[config.mk]
export PLATFORM = ihp-sg13g2
export DESIGN_NAME = cascade_tick_gen_flat
export DESIGN_NICKNAME = d
export VERILOG_FILES = /design/src/rtl/cascade_tick_gen_pkg.sv /design/src/rtl/cascade_tick_gen_if.sv /design/src/rtl/cascade_tick_gen_tick_stage.sv /design/src/rtl/cascade_tick_gen.sv /design/src/flat_wrapper.sv
export SDC_FILE = /design/constraint.sdc
export NUM_CORES = 1
export LEC_CHECK = 0
export CAP_MARGIN = 0
export CORE_AREA = 18 18 128 120
export CTS_CLUSTER_DIAMETER = 60
export CTS_CLUSTER_SIZE = 8
export DETAILED_ROUTE_END_ITERATION = 6
export DIE_AREA = 0 0 146 138
export DONT_BUFFER_PORTS = 1
export PLACE_DENSITY_LB_ADDON = 0.2
export RECOVER_POWER = 50
export SYNTH_ARGS = -nofsm -noshare
export SYNTH_HDL_FRONTEND = slang
export SYNTH_SLANG_ARGS = --single-unit
[constraint.sdc]
create_clock -name clk -period 2.1 [get_ports clk]
set_input_delay 0.315 -clock clk [delete_from_list [all_inputs] [get_ports clk]]
set_output_delay 0.315 -clock clk [all_outputs]
set_load 0.02 [all_outputs]
[src/rtl/cascade_tick_gen_pkg.sv]
// ============================================================================
// cascade_tick_gen_pkg : FSM/mode encodings and default divisors for the
//                        cascaded tick generator.   Rev 1.0
// ============================================================================
`default_nettype none

package cascade_tick_gen_pkg;

  typedef enum logic [0:0] {
    ST_IDLE = 1'b0,
    ST_RUN  = 1'b1
  } state_e;

  localparam logic MODE_PERIODIC = 1'b0;
  localparam logic MODE_ONESHOT  = 1'b1;

  localparam int DIV_BAUD    = 10000;
  localparam int DIV_REFRESH = 1000;

  // A single-stage build still needs a 1-bit selector.
  function automatic int sel_width(input int stages);
    return (stages > 1) ? $clog2(stages) : 1;
  endfunction

endpackage

`default_nettype wire

[src/rtl/cascade_tick_gen_if.sv]
// ============================================================================
// cascade_tick_gen_if : control and status bundle of the cascaded tick
//                       generator.   Rev 1.0
// ============================================================================
`default_nettype none

interface cascade_tick_gen_if
  import cascade_tick_gen_pkg::*;
#(
  parameter int STAGES = 2,
  parameter int CNT_W  = 15
) ();

  localparam int SEL_W = sel_width(STAGES);

  logic                    en;
  logic                    clr;
  logic                    mode;
  logic                    start;
  logic                    div_load;
  logic [SEL_W-1:0]        div_sel;
  logic [CNT_W-1:0]        div_val;
  logic [STAGES-1:0]       stage_tick;
  logic                    tick;
  logic                    busy;
  logic [STAGES*CNT_W-1:0] cnt_flat;

  modport master (
    output en, clr, mode, start, div_load, div_sel, div_val,
    input  stage_tick, tick, busy, cnt_flat
  );

  modport slave (
    input  en, clr, mode, start, div_load, div_sel, div_val,
    output stage_tick, tick, busy, cnt_flat
  );

endinterface

`default_nettype wire

[src/rtl/cascade_tick_gen_tick_stage.sv]
// ============================================================================
// tick_stage : one prescaler stage; counts carries up to its terminal value,
//              wraps, and emits a registered one-cycle tick.   Rev 1.0
// ============================================================================
`default_nettype none

module tick_stage #(
  parameter int CNT_W = 15
) (
  input  wire logic             clk,
  input  wire logic             rst,
  input  wire logic             clr,
  input  wire logic             carry_in,
  input  wire logic [CNT_W-1:0] div,
  output logic      [CNT_W-1:0] cnt,
  output logic                  carry_out,
  output logic                  tick
);

  logic [CNT_W-1:0] cnt_q, cnt_d;
  logic             tick_q;
  logic             wrap;

  // >= rather than == so a divisor lowered below the count still wraps.
  assign wrap      = (cnt_q >= div);
  assign carry_out = carry_in & wrap;

  always_comb begin
    cnt_d = cnt_q;
    if (clr) begin
      cnt_d = '0;
    end else if (carry_in) begin
      cnt_d = wrap ? '0 : cnt_q + CNT_W'(1);
    end
  end

  always_ff @(posedge clk) begin
    if (rst) begin
      cnt_q  <= '0;
      tick_q <= 1'b0;
    end else begin
      cnt_q  <= cnt_d;
      tick_q <= carry_out & ~clr;
    end
  end

  assign cnt  = cnt_q;
  assign tick = tick_q;

endmodule

`default_nettype wire

[src/rtl/cascade_tick_gen.sv]
// ============================================================================
// cascade_tick_gen : N-stage cascaded prescaler with run-time divisors,
//                    periodic/one-shot modes and one-cycle tick pulses. Rev 1.0
// ============================================================================
`default_nettype none

module cascade_tick_gen
  import cascade_tick_gen_pkg::*;
#(
  parameter int STAGES  = 2,
  parameter int CNT_W   = 15,
  parameter int DEF_DIV = 10000
) (
  input  wire logic         clk,
  input  wire logic         rst,
  cascade_tick_gen_if.slave bus
);

  logic [CNT_W-1:0]  div_q [STAGES];
  logic [CNT_W-1:0]  cnt_w [STAGES];
  logic [STAGES:0]   carry;
  logic [STAGES-1:0] stage_tick_w;
  logic              mode_q;
  logic              busy_q;
  logic              clr_eff;
  logic              adv;
  state_e            state_q, state_d;

  // A mode switch restarts everything, exactly like an explicit clear.
  assign clr_eff = bus.clr | (bus.mode != mode_q);

  assign adv      = (bus.mode == MODE_ONESHOT) ? (bus.en & (state_q == ST_RUN)) : bus.en;
  assign carry[0] = adv;

  // Divisor writes are not blocked by clear; the compare sees the old value this cycle.
  always_ff @(posedge clk) begin
    if (rst) begin
      for (int k = 0; k < STAGES; k++) begin
        div_q[k] <= CNT_W'(DEF_DIV);
      end
    end else begin
      for (int k = 0; k < STAGES; k++) begin
        if (bus.div_load && (32'(bus.div_sel) == k)) begin
          div_q[k] <= bus.div_val;
        end
      end
    end
  end

  always_comb begin
    state_d = state_q;
    if (clr_eff) begin
      state_d = ST_IDLE;
    end else if (bus.mode == MODE_ONESHOT) begin
      case (state_q)
        ST_IDLE: if (bus.start)     state_d = ST_RUN;
        ST_RUN:  if (carry[STAGES]) state_d = ST_IDLE;
        default:                    state_d = ST_IDLE;
      endcase
    end
  end

  always_ff @(posedge clk) begin
    if (rst) begin
      state_q <= ST_IDLE;
      mode_q  <= MODE_PERIODIC;
      busy_q  <= 1'b0;
    end else begin
      state_q <= state_d;
      mode_q  <= bus.mode;
      busy_q  <= bus.en;
    end
  end

  for (genvar k = 0; k < STAGES; k++) begin : g_stage
    tick_stage #(
      .CNT_W (CNT_W)
    ) u_stage (
      .clk       (clk),
      .rst       (rst),
      .clr       (clr_eff),
      .carry_in  (carry[k]),
      .div       (div_q[k]),
      .cnt       (cnt_w[k]),
      .carry_out (carry[k+1]),
      .tick      (stage_tick_w[k])
    );
    assign bus.cnt_flat[k*CNT_W +: CNT_W] = cnt_w[k];
  end

  assign bus.stage_tick = stage_tick_w;
  assign bus.tick       = stage_tick_w[STAGES-1];
  assign bus.busy       = (bus.mode == MODE_ONESHOT) ? (state_q == ST_RUN) : busy_q;

endmodule

`default_nettype wire

[src/flat_wrapper.sv]
// flat-port wrapper written by rule: the top's interface ports become plain ports
module cascade_tick_gen_flat import cascade_tick_gen_pkg::*;
#(
  parameter int STAGES  = 2,
  parameter int CNT_W   = 15,
  parameter int DEF_DIV = 10000
)
  (clk, rst, bus_en, bus_clr, bus_mode, bus_start, bus_div_load, bus_div_sel, bus_div_val, bus_stage_tick, bus_tick, bus_busy, bus_cnt_flat);
  cascade_tick_gen_if #(.STAGES(STAGES), .CNT_W(CNT_W)) bus_i ();
  input  wire logic clk;
  input  wire logic rst;
  input wire logic [$bits(bus_i.en)-1:0] bus_en;
  input wire logic [$bits(bus_i.clr)-1:0] bus_clr;
  input wire logic [$bits(bus_i.mode)-1:0] bus_mode;
  input wire logic [$bits(bus_i.start)-1:0] bus_start;
  input wire logic [$bits(bus_i.div_load)-1:0] bus_div_load;
  input wire logic [$bits(bus_i.div_sel)-1:0] bus_div_sel;
  input wire logic [$bits(bus_i.div_val)-1:0] bus_div_val;
  output wire logic [$bits(bus_i.stage_tick)-1:0] bus_stage_tick;
  output wire logic [$bits(bus_i.tick)-1:0] bus_tick;
  output wire logic [$bits(bus_i.busy)-1:0] bus_busy;
  output wire logic [$bits(bus_i.cnt_flat)-1:0] bus_cnt_flat;
  assign bus_i.en = bus_en;
  assign bus_i.clr = bus_clr;
  assign bus_i.mode = bus_mode;
  assign bus_i.start = bus_start;
  assign bus_i.div_load = bus_div_load;
  assign bus_i.div_sel = bus_div_sel;
  assign bus_i.div_val = bus_div_val;
  assign bus_stage_tick = bus_i.stage_tick;
  assign bus_tick = bus_i.tick;
  assign bus_busy = bus_i.busy;
  assign bus_cnt_flat = bus_i.cnt_flat;
  cascade_tick_gen #(.STAGES(STAGES), .CNT_W(CNT_W), .DEF_DIV(DEF_DIV)) u_core (.clk(clk), .rst(rst), .bus(bus_i));
endmodule
==> results of run 1 <==
==> kinds of logic after synthesis <==
kind of cell,after synthesis
compound gates,73
xor+xnor,23
buf+inv,31
flops,65
mux,8
other cells,1
simple gates,190
==> worst min path at each step <==
stage / to / slack [ns] / depth (start not counted)
after CTS: u_core.busy_q / 0.03 / 1
after global placement: u_core.div_q[0][17] / 0.29 / 2
after global routing: u_core.busy_q / 0.008 / 1
final: u_core.div_q[0][17] / 0.04 / 1
after detailed placement: u_core.div_q[0][17] / 0.29 / 2
after floorplan: u_core.div_q[0][17] / 0.28 / 2
==> per-layer routing <==
layer / routed length [µm] / vias up / track usage [%]
Metal4: 230 / 4 / 0
Metal5: 52 / - / 0
Metal3: 5150 / 50 / 13.4
Metal1: - / 1497 / -
Metal2: 6030 / 1225 / 19.7
==> worst reg2reg max path: cells and delay by family (launching register included) <==
family	cells	stage delay, ns
AO/OA/AOI/OAI	3	0.66
AND/OR/NAND/NOR	4	0.61
flip-flops	1	0.28
buffers and inverters	1	0.22
==> power by group <==
part	switching (W)	internal, W
Sequential	0.0000140	0.00169
Clock	0.000359	0.000594
Combinational	0.0000540	0.0000348
Total	0.000427	0.00232
==> flip-flops by register name (all words and copies together), names as in the netlist <==
signal,cells
u_core.g_stage.u_stage.tick,2
u_core.g_stage.u_stage.cnt,30
u_core.div_q,30
u_core.busy_q,1
u_core.mode_q,1
u_core.state_q,1
==> placed cells by master (no fill, tap or decap), types with 8 or more instances in the layout <==
cell       n
dfrbpq_1  65
tiehi     65
nand2_1   53
a21oi_1   32
inv_1     29
nand2b_1  24
nor2_1    24
nor2b_1   21
o21ai_1   20
buf_1     17
buf_8     16
or2_1     15
xnor2_1   12
xor2_1    11
nand3_1   10
a221oi_1  10
or3_1     10
mux2_1     8
==> area by class of cell <==
class	count	area, µm²	share of cell area, %
sequential	65	3180	43.6
inverter	14	76.2	1.04
timing repair buffer	19	142	1.94
clock inverter	15	81.6	1.12
tie	65	472	6.46
multi-input combinational	294	2950	40.4
clock buffer	17	392	5.37
==> per-stage QoR <==
stage	cell area, µm²	power [W]
finish	7300	0.00274
CTS	7300	0.00276
detailed placement	6820	0.00180
global route	7300	0.00284
global placement	6820	0.00180
floorplan	6820	0.00179
==> run metrics, run 1 <==
largest net degree at the start of global routing=34; critical path data arrival time=2.11 ns; top cell type's share of synthesized area=50.1%; Max Cap Viol=0; Clock Path Buffers=2; Worst R2R Start=u_core.g_stage[0].u_stage.cnt[9]; Core ar.=10800 µm²; critical path depth=8; post-synthesis simple-gate area fraction=26.8%; placed instance count=457; clock skew=0.00260 ns; drt pass-1 iters=4; crit path from=u_core.g_stage[0].u_stage.cnt[9]; RSZ-0062 raised after global routing=no; P per Cell Area=376 nW/µm²; die height=138 µm; vias post-DR=2776; average size of a mapped cell=16.3 µm²; initial drt markers=170; insertion delay to the later sink of the worst-skew pair=0.33 ns; Final Non-Filler Cells=489; antenna violations before repair=0; largest family of logic cells by synthesized area=simple AND/OR/NAND/NOR gates; synthesized instance count=391; crit-path cells=nand2b_1 > nand4_1 > and2_1 > a221oi_1 > nor2_1 > o21ai_1 > buf_2 > a21oi_1; TritonCTS clock tree=built; Post-DRT Antenna Nets=0; slowest stage delay, CP=0.32 ns; Core Util, Final=67.8%; XOR/XNOR Fraction of Synth Area=5.25%; Worst slew margin=85.6%; reg-to-reg endpoint=u_core.g_stage[1].u_stage.cnt[5]; Synth Cell Area=6360 µm²; Die Width=146 µm; Ys Warns=1; flops & latches, synth=65; status=finished, violations left; flop2flop setup slack=0.20 ns; CP required=2.31 ns; Critical Path Sink=u_core.g_stage[1].u_stage.cnt[5]; Synth area leader=dfrbpq_1; pin slew with the least headroom to its limit=0.361 ns; violated checks=fanout limit; Crit-path slowest cell=o21ai_1; post-synthesis mux area share=2.28%; Avg WL per Cell=23.4 µm; Distinct cells, synth=32; Via-to-Cell Ratio=5.68; HP Start=rst; r2r worst-path depth=8; post-CTS sizing=0; CTS Hold Bufs=0; IO buf count=0; Area Growth Syn to Fin=14.8%; Slew Limit Fails=0; period utilization=90.6%; final WL=11500 µm; Seq/Total Area, Yosys=50.1%; CTS root buf=buf_4; layout cell share with drive strength beyond 1=5.93%; DP Worst Slack=0.199 ns; Post-synth top cells=dfrbpq_1, nand2_1, a21oi_1; Die ar.=20100 µm²; CTS H-tree lvls=4; most frequent cell after synthesis=dfrbpq_1; TritonCTS Buffers=17; final worst slack=0.198 ns; Setup Viol. Count Final=0; Row Count=26; compound-cell area share of the yosys netlist=12.1%; global-route wire length before repair=18400 µm; fin crit period=1.90 ns; Hold WC Path Type=in2reg; Hold Vio Cnt, Final=0; fmax=0.526 GHz; total grt overflow=0; setup repair bufs after CTS=0; fill count=535; worst-path maximum fanout=8; worst vdd rail ir drop=8190 µV; tap cell count=0; TritonCTS Sinks=65; clock-pin slew on the worst setup and hold paths=0.03 ns; top post-synthesis cells by area=dfrbpq_1, nand2_1, a21oi_1, nand2b_1, nor2b_1; GPL Wtd Cong=0.519; Synth Flop Type=dfrbpq_1; WHS=0.0383 ns; Net count, final=499; hpwl dp=8990 µm; Worst Setup Start Kind=register; CP Capture Type=register; vias in the first global route=2922; # DRC=0; # diodes=0; total global-route track usage=8.09%; Initial Util=59.1%; WS Path Type=reg2reg; setup TNS=0 ns; Static Leakage=246 nW; max-fanout violation count=1; Buf/Inv on CP=1; I/O pins=57; Crit path max-delay family=compound AO/OA/AOI/OAI gates
Note: power is estimated with default switching activity, not from simulation.
==> run 2, diff against run 1 <==
--- a/config.mk
+++ b/config.mk
@@ -6,11 +6,11 @@
 export NUM_CORES = 1
 export LEC_CHECK = 0
 export CAP_MARGIN = 0
-export CORE_AREA = 18 18 128 120
+export CORE_AREA = 18 18 148 138
 export CTS_CLUSTER_DIAMETER = 60
 export CTS_CLUSTER_SIZE = 8
 export DETAILED_ROUTE_END_ITERATION = 6
-export DIE_AREA = 0 0 146 138
+export DIE_AREA = 0 0 166 156
 export DONT_BUFFER_PORTS = 1
 export PLACE_DENSITY_LB_ADDON = 0.2
 export RECOVER_POWER = 50
==> run 2 against run 1 <==
Compared with the run above: the run still ends with fanout limit unresolved; final cell count grew 0.20%; global-route usage shrank 1.5 points; combinational power shrank 2%; flip-flop and latch count is the same; clock skew is essentially flat; register-to-register slack gained 0.07 ns; die area grew 29%; critical path depth is the same; via count shrank 2.2%.
==> run metrics, run 2 (synthesized netlist as in run 1, its figures left out) <==
drt pass-1 iters=4 (unchanged); CP required=2.30 ns (about the same); Hold WC Path Type=in2reg; DP Area=6830 µm² (about the same); critical path data arrival time=2.04 ns (-0.07 ns); WHS=0.0345 ns (-0.00372 ns); I/O pins=57 (unchanged); # DRC=0 (unchanged); final WL=11900 µm (+3.7%); TritonCTS Buffers=17 (unchanged); WL Metal2=6140 µm (+1.9%); Setup Viol. Count Final=0 (unchanged); Crit path max-delay family=compound AO/OA/AOI/OAI gates; global-route wire length before repair=19000 µm (+3.5%); Via-to-Cell Ratio=5.54 (-2.4%); Clock Path Buffers=2 (unchanged); Static Leakage=517 nW (+110%); TritonCTS Sinks=65 (unchanged); vias post-DR=2715 (-2.2%); setup TNS=0 ns (unchanged); pin slew with the least headroom to its limit=0.393 ns (+0.0320 ns); status=finished, violations left; IO buf count=0 (unchanged); tap cell count=0 (unchanged); RSZ-0062 raised after global routing=no; Finished Cell Area=7300 µm² (about the same); clock skew=0.00256 ns (-0.0000371 ns); Core ar.=15200 µm² (+41%); die height=156 µm (+13%); switching pwr=0.000438 W (+2.6%); Worst slew margin=84.3% (-1.3 points); Power Internal=0.00232 W (about the same); P per Cell Area=377 nW/µm² (+0.36%); DP Worst Slack=0.283 ns (+0.0843 ns); Initial Util=41.9% (-17 points); CTS Hold Bufs=0 (unchanged); combinational share of power=3.2% (about the same); layout cell share with drive strength beyond 1=5.51% (-0.42 points); Slew Limit Fails=0 (unchanged); hpwl dp=9330 µm (+3.7%); Crit-path slowest cell=o21ai_1; Worst Setup Start Kind=register; antenna violations before repair=0 (unchanged); # diodes=0 (unchanged); vias in the first global route=2827 (-3.3%); share of total power in the clock network=35.1% (+0.3 points); Row Count=31 (+19%); fin crit period=1.84 ns (-0.0654 ns); worst-path maximum fanout=8 (unchanged); Reg power frac=61.7% (-0.3 points); commonest non-fill, non-tap cells in the layout=dfrbpq_1, tiehi, nand2_1, a21oi_1, inv_1; Final Total Pwr=0.00275 W (+0.41%); Buf/Inv on CP=1 (unchanged); insertion delay to the later sink of the worst-skew pair=0.33 ns (about the same); slowest stage delay, CP=0.30 ns (-0.02 ns); setup repair bufs after CTS=0 (unchanged); total grt overflow=0 (unchanged); flop2flop setup slack=0.26 ns (+0.07 ns); Hold Vio Cnt, Final=0 (unchanged); Net count, final=500 (+0.20%); Switching Fraction=15.9% (+0.33 points); crit-path cells=xor2_1 > nor3_1 > nand4_1 > a221oi_1 > o21ai_1 > buf_1 > or3_1 > a21oi_1; Die Width=166 µm (+14%); clock-pin slew on the worst setup and hold paths=0.03 ns (about the same); initial drt markers=162 (-4.7%); violated checks=fanout limit; final worst slack=0.264 ns (+0.0654 ns); Metal4 WL=168 µm (-27%); Area Growth Syn to Fin=14.8% (about the same); WS Path Type=reg2reg; GPL Wtd Cong=0.525 (+1.3%); worst vdd rail ir drop=11300 µV (+38%); fmax=0.545 GHz (+3.6%); total global-route track usage=6.55% (-1.5 points); r2r worst-path depth=8 (unchanged); reg-to-reg endpoint=u_core.g_stage[1].u_stage.cnt[9]; CTS H-tree lvls=4 (unchanged); DR WL Metal3=5570 µm (+8.2%); Worst Hold Path EP=u_core.div_q[0][5]; Post-DRT Antenna Nets=0 (unchanged); Max Cap Viol=0 (unchanged); Hold Path Cell Cnt=1 (unchanged); Worst R2R Start=u_core.g_stage[0].u_stage.cnt[13]; Avg WL per Cell=24.2 µm (+3.5%); HP Start=rst; CP Capture Type=register; CTS root buf=buf_4; max-fanout violation count=1 (unchanged); TritonCTS clock tree=built; post-CTS sizing=0 (unchanged); largest net degree at the start of global routing=34 (unchanged); period utilization=87.4% (-3.1 points); Die ar.=25900 µm² (+29%)
==> run 2: cell types whose count changed in the layout (fill, tap and decap cells not counted) <==
cell	before	now
buf_1	17	20
buf_2	2	0
==> run 2: layout make-up <==
| class | instances | area, µm² |
|---|---|---|
| fillers | 912 | 7890 |
| clock inverters | 15 | 81.6 |
| flip-flops and latches | 65 | 3180 |
| clock buffers | 17 | 392 |
| inverters | 14 | 76.2 |
| multi-input cells | 294 | 2950 |
| repair buffers | 20 | 145 |
| tie cells | 65 | 472 |
==> run 2: per-layer routing <==
layer   GRT usage, %  part of all wire (%)  vias to the layer above
Metal1             -                     -                     1494
Metal2          16.0                    52                     1187
Metal3          10.8                    47                       34
Metal4        0.0724                   1.4                        0
Metal5             0                     0                        -
==> run 2: metrics by stage <==
step / std cells / util (%)
after floorplan: 455 / -
after global placement: 458 / 45.0
after detailed placement: 458 / 45.0
after CTS: 490 / 48.1
after global routing: 490 / 48.1
final: 490 / 48.1
==> run 2: power by group through the flow <==
stage | registers (W) | logic [W] | clock network, W
floorplan | 0.00171 | 0.0000779 | 0
global placement | 0.00172 | 0.0000842 | 0
detailed placement | 0.00172 | 0.0000856 | 0
CTS | 0.00170 | 0.0000861 | 0.000991
global route | 0.00170 | 0.0000995 | 0.00105
finish | 0.00170 | 0.0000871 | 0.000966
==> run 2: worst max-delay path by stage <==
stage	start	to	cells past startpoint
2_1_floorplan	u_core.g_stage[0].u_stage.cnt[7]	u_core.g_stage[1].u_stage.cnt[0]	8
3_3_place_gp	u_core.g_stage[0].u_stage.cnt[13]	u_core.g_stage[1].u_stage.cnt[9]	8
3_5_place_dp	u_core.g_stage[0].u_stage.cnt[8]	u_core.g_stage[1].u_stage.cnt[9]	8
4_1_cts	u_core.g_stage[0].u_stage.cnt[13]	u_core.g_stage[1].u_stage.cnt[9]	8
5_1_grt	u_core.g_stage[0].u_stage.cnt[13]	u_core.g_stage[1].u_stage.cnt[4]	8
6_report	u_core.g_stage[0].u_stage.cnt[13]	u_core.g_stage[1].u_stage.cnt[9]	8
==> run 3, diff against run 2 <==
--- a/config.mk
+++ b/config.mk
@@ -6,11 +6,11 @@
 export NUM_CORES = 1
 export LEC_CHECK = 0
 export CAP_MARGIN = 0
-export CORE_AREA = 18 18 148 138
+export CORE_AREA = 20 20 150 140
 export CTS_CLUSTER_DIAMETER = 60
 export CTS_CLUSTER_SIZE = 8
 export DETAILED_ROUTE_END_ITERATION = 6
-export DIE_AREA = 0 0 166 156
+export DIE_AREA = 0 0 170 160
 export DONT_BUFFER_PORTS = 1
 export PLACE_DENSITY_LB_ADDON = 0.2
 export RECOVER_POWER = 50
==> constraint.sdc (replaced) <==
create_clock -name clk -period 1.8 [get_ports clk]
set_input_delay 0.27 -clock clk [delete_from_list [all_inputs] [get_ports clk]]
set_output_delay 0.27 -clock clk [all_outputs]
set_load 0.02 [all_outputs]
==> run 3 against run 2 <==
Compared with the run above: the run still ends with fanout limit unresolved; first-iteration DRC count down 19%; routed wire length up 5.4%; clock power up 18%; design area up 3.3%; hold slack better by 0.0077 ns; combinational power up 33%; via count up 2.9%; die area up 5.0%; non-clock buffer count up 25; flip-flop and latch count unchanged; maximum frequency up 9.0%; largest power group unchanged; highest routed layer unchanged.
==> run metrics, run 3 (synthesized netlist as in run 1, its figures left out) <==
setup repair bufs after CTS=0 (unchanged); Die ar.=27200 µm² (+5.0%); drt pass-1 iters=4 (unchanged); clock-pin slew on the worst setup and hold paths=0.03 ns (about the same); CTS H-tree lvls=4 (unchanged); Worst slew margin=82.3% (-2.0 points); final WL=12500 µm (+5.4%); layout cell share with drive strength beyond 1=6.02% (+0.51 points); IO buf count=0 (unchanged); total global-route track usage=6.47% (-0.083 points); global-route wire length before repair=19500 µm (+2.7%); Via-to-Cell Ratio=5.43 (-2.1%); DP Area=7000 µm² (+2.5%); P per Cell Area=429 nW/µm² (+14%); critical path data arrival time=1.90 ns (-0.14 ns); fmax=0.594 GHz (+9.0%); largest net degree at the start of global routing=33 (-2.9%); Area Growth Syn to Fin=18.6%; WL Metal2=6690 µm (+8.8%); CTS root buf=buf_4; pin slew with the least headroom to its limit=0.443 ns (+0.0498 ns); period utilization=93.6% (+6.1 points); violated checks=fanout limit; total grt overflow=0 (unchanged); Row Count=31 (unchanged); worst-path maximum fanout=7 (-1); antenna violations before repair=0 (unchanged); # diodes=0 (unchanged); TritonCTS Sinks=65 (unchanged); Hold Path Cell Cnt=2 (+1); placed instance count=479 (+4.6%); Worst Setup Start Kind=register; Core ar.=15200 µm² (unchanged); status=finished, violations left; Metal4 WL=73 µm (-57%); WHS=0.0422 ns (+0.00771 ns); Max Cap Viol=0 (unchanged); Static Leakage=502 nW (-3.1%); Hold Vio Cnt, Final=0 (unchanged); r2r worst-path depth=9 (+1); insertion delay to the later sink of the worst-skew pair=0.33 ns (about the same); flop2flop setup slack=0.12 ns (-0.15 ns); CP required=2.01 ns (-0.29 ns); Worst R2R Start=u_core.g_stage[0].u_stage.cnt[7]; Die Width=170 µm (+2.4%); reg-to-reg endpoint=u_core.g_stage[1].u_stage.cnt[10]; hpwl dp=9850 µm (+5.5%); Clock Path Buffers=2 (unchanged); die height=160 µm (+2.6%); fill count=915 (+0.33%); CP Capture Type=register; Avg WL per Cell=24.3 µm (+0.29%); TritonCTS clock tree=built; GPL Wtd Cong=0.532 (+1.3%); DR WL Metal3=5760 µm (+3.5%); commonest non-fill, non-tap cells in the layout=dfrbpq_1, tiehi, nand2_1, buf_1, a21oi_1; worst vdd rail ir drop=3750 µV (-67%); Initial Util=41.9% (unchanged); tap cell count=0 (unchanged); Slew Limit Fails=0 (unchanged); vias in the first global route=2936 (+3.9%); fin crit period=1.68 ns (-0.152 ns); max-fanout violation count=2 (+1); Finished Cell Area=7540 µm² (+3.3%); vias post-DR=2795 (+2.9%); clock skew=0.00263 ns (+0.0000688 ns); WS Path Type=reg2reg; Final Non-Filler Cells=515 (+5.1%); Net count, final=525 (+5.0%); # DRC=0 (unchanged); Hold WC Path Type=in2reg; initial drt markers=131 (-19%); I/O pins=57 (unchanged); TritonCTS Buffers=17 (unchanged); RSZ-0062 raised after global routing=no; setup TNS=0 ns (unchanged); Critical Path Sink=u_core.g_stage[1].u_stage.cnt[10]; crit path from=u_core.g_stage[0].u_stage.cnt[7]; Setup Viol. Count Final=0 (unchanged); Post-DRT Antenna Nets=0 (unchanged)
-- run 3: area by class of cell --
class / instances / area [µm²] / area share [%]
inverters: 14 / 76.2 / 1.01
clock inverters: 15 / 81.6 / 1.08
clock buffers: 17 / 392 / 5.20
multi-input cells: 294 / 2950 / 39.1
tie cells: 65 / 472 / 6.26
repair buffers: 45 / 385 / 5.10
flip-flops and latches: 65 / 3180 / 42.2
-- run 3: per-layer routing --
metal / vias up / GRT usage [%] / share of wire [%]
Metal1: 1554 / - / -
Metal4: 0 / 0 / 0.58
Metal5: - / 0 / 0
Metal3: 18 / 10.4 / 46
Metal2: 1223 / 16.1 / 53
-- run 3: critical path, stage by stage, from the launching register on --
cell	delay (ns)
dfrbpq_1	0.20
xor2_1	0.12
a221oi_1	0.11
nand4_1	0.15
a221oi_1	0.32
nor2_1	0.10
buf_1	0.16
buf_1	0.13
or4_1	0.22
a21oi_2	0.06
-- run 3: metrics by stage --
stage | power (W) | utilization [%] | worst slack, ns
5_1_grt | 0.00333 | 49.7 | 0.0212
6_report | 0.00324 | 49.7 | 0.115
2_1_floorplan | 0.00209 | - | 0.330
4_1_cts | 0.00325 | 49.3 | 0.123
3_3_place_gp | 0.00210 | 46.1 | 0.199
3_5_place_dp | 0.00211 | 46.1 | 0.160
-- run 3: report_power, final --
| part | total [W] | switching [W] | internal, W |
|---|---|---|---|
| sequential | 0.00198 | 0.0000161 | 0.00197 |
| clock | 0.00114 | 0.000444 | 0.000694 |
| combinational | 0.000116 | 0.0000696 | 0.0000465 |
-- run 3: how the worst min path moves through the flow --
| stage | start | endpoint | slack (ns) |
|---|---|---|---|
| final | bus_div_val[2] | u_core.div_q[0][17] | 0.04 |
| after global routing | bus_div_val[2] | u_core.div_q[0][17] | 0.01 |
| after CTS | rst | u_core.div_q[0][29] | 0.008 |
| after detailed placement | u_core.div_q[0][0] | u_core.div_q[0][0] | 0.29 |
| after global placement | u_core.div_q[0][18] | u_core.div_q[0][18] | 0.29 |
| after floorplan | u_core.div_q[0][17] | u_core.div_q[0][17] | 0.28 |
-- run 3: what timing repair did --
item,4_1_cts,5_1_grt
hold buffers,1,3
resized for setup,0,1
hold endpoints to repair,2,21
endpoints found under the setup margin,0,1
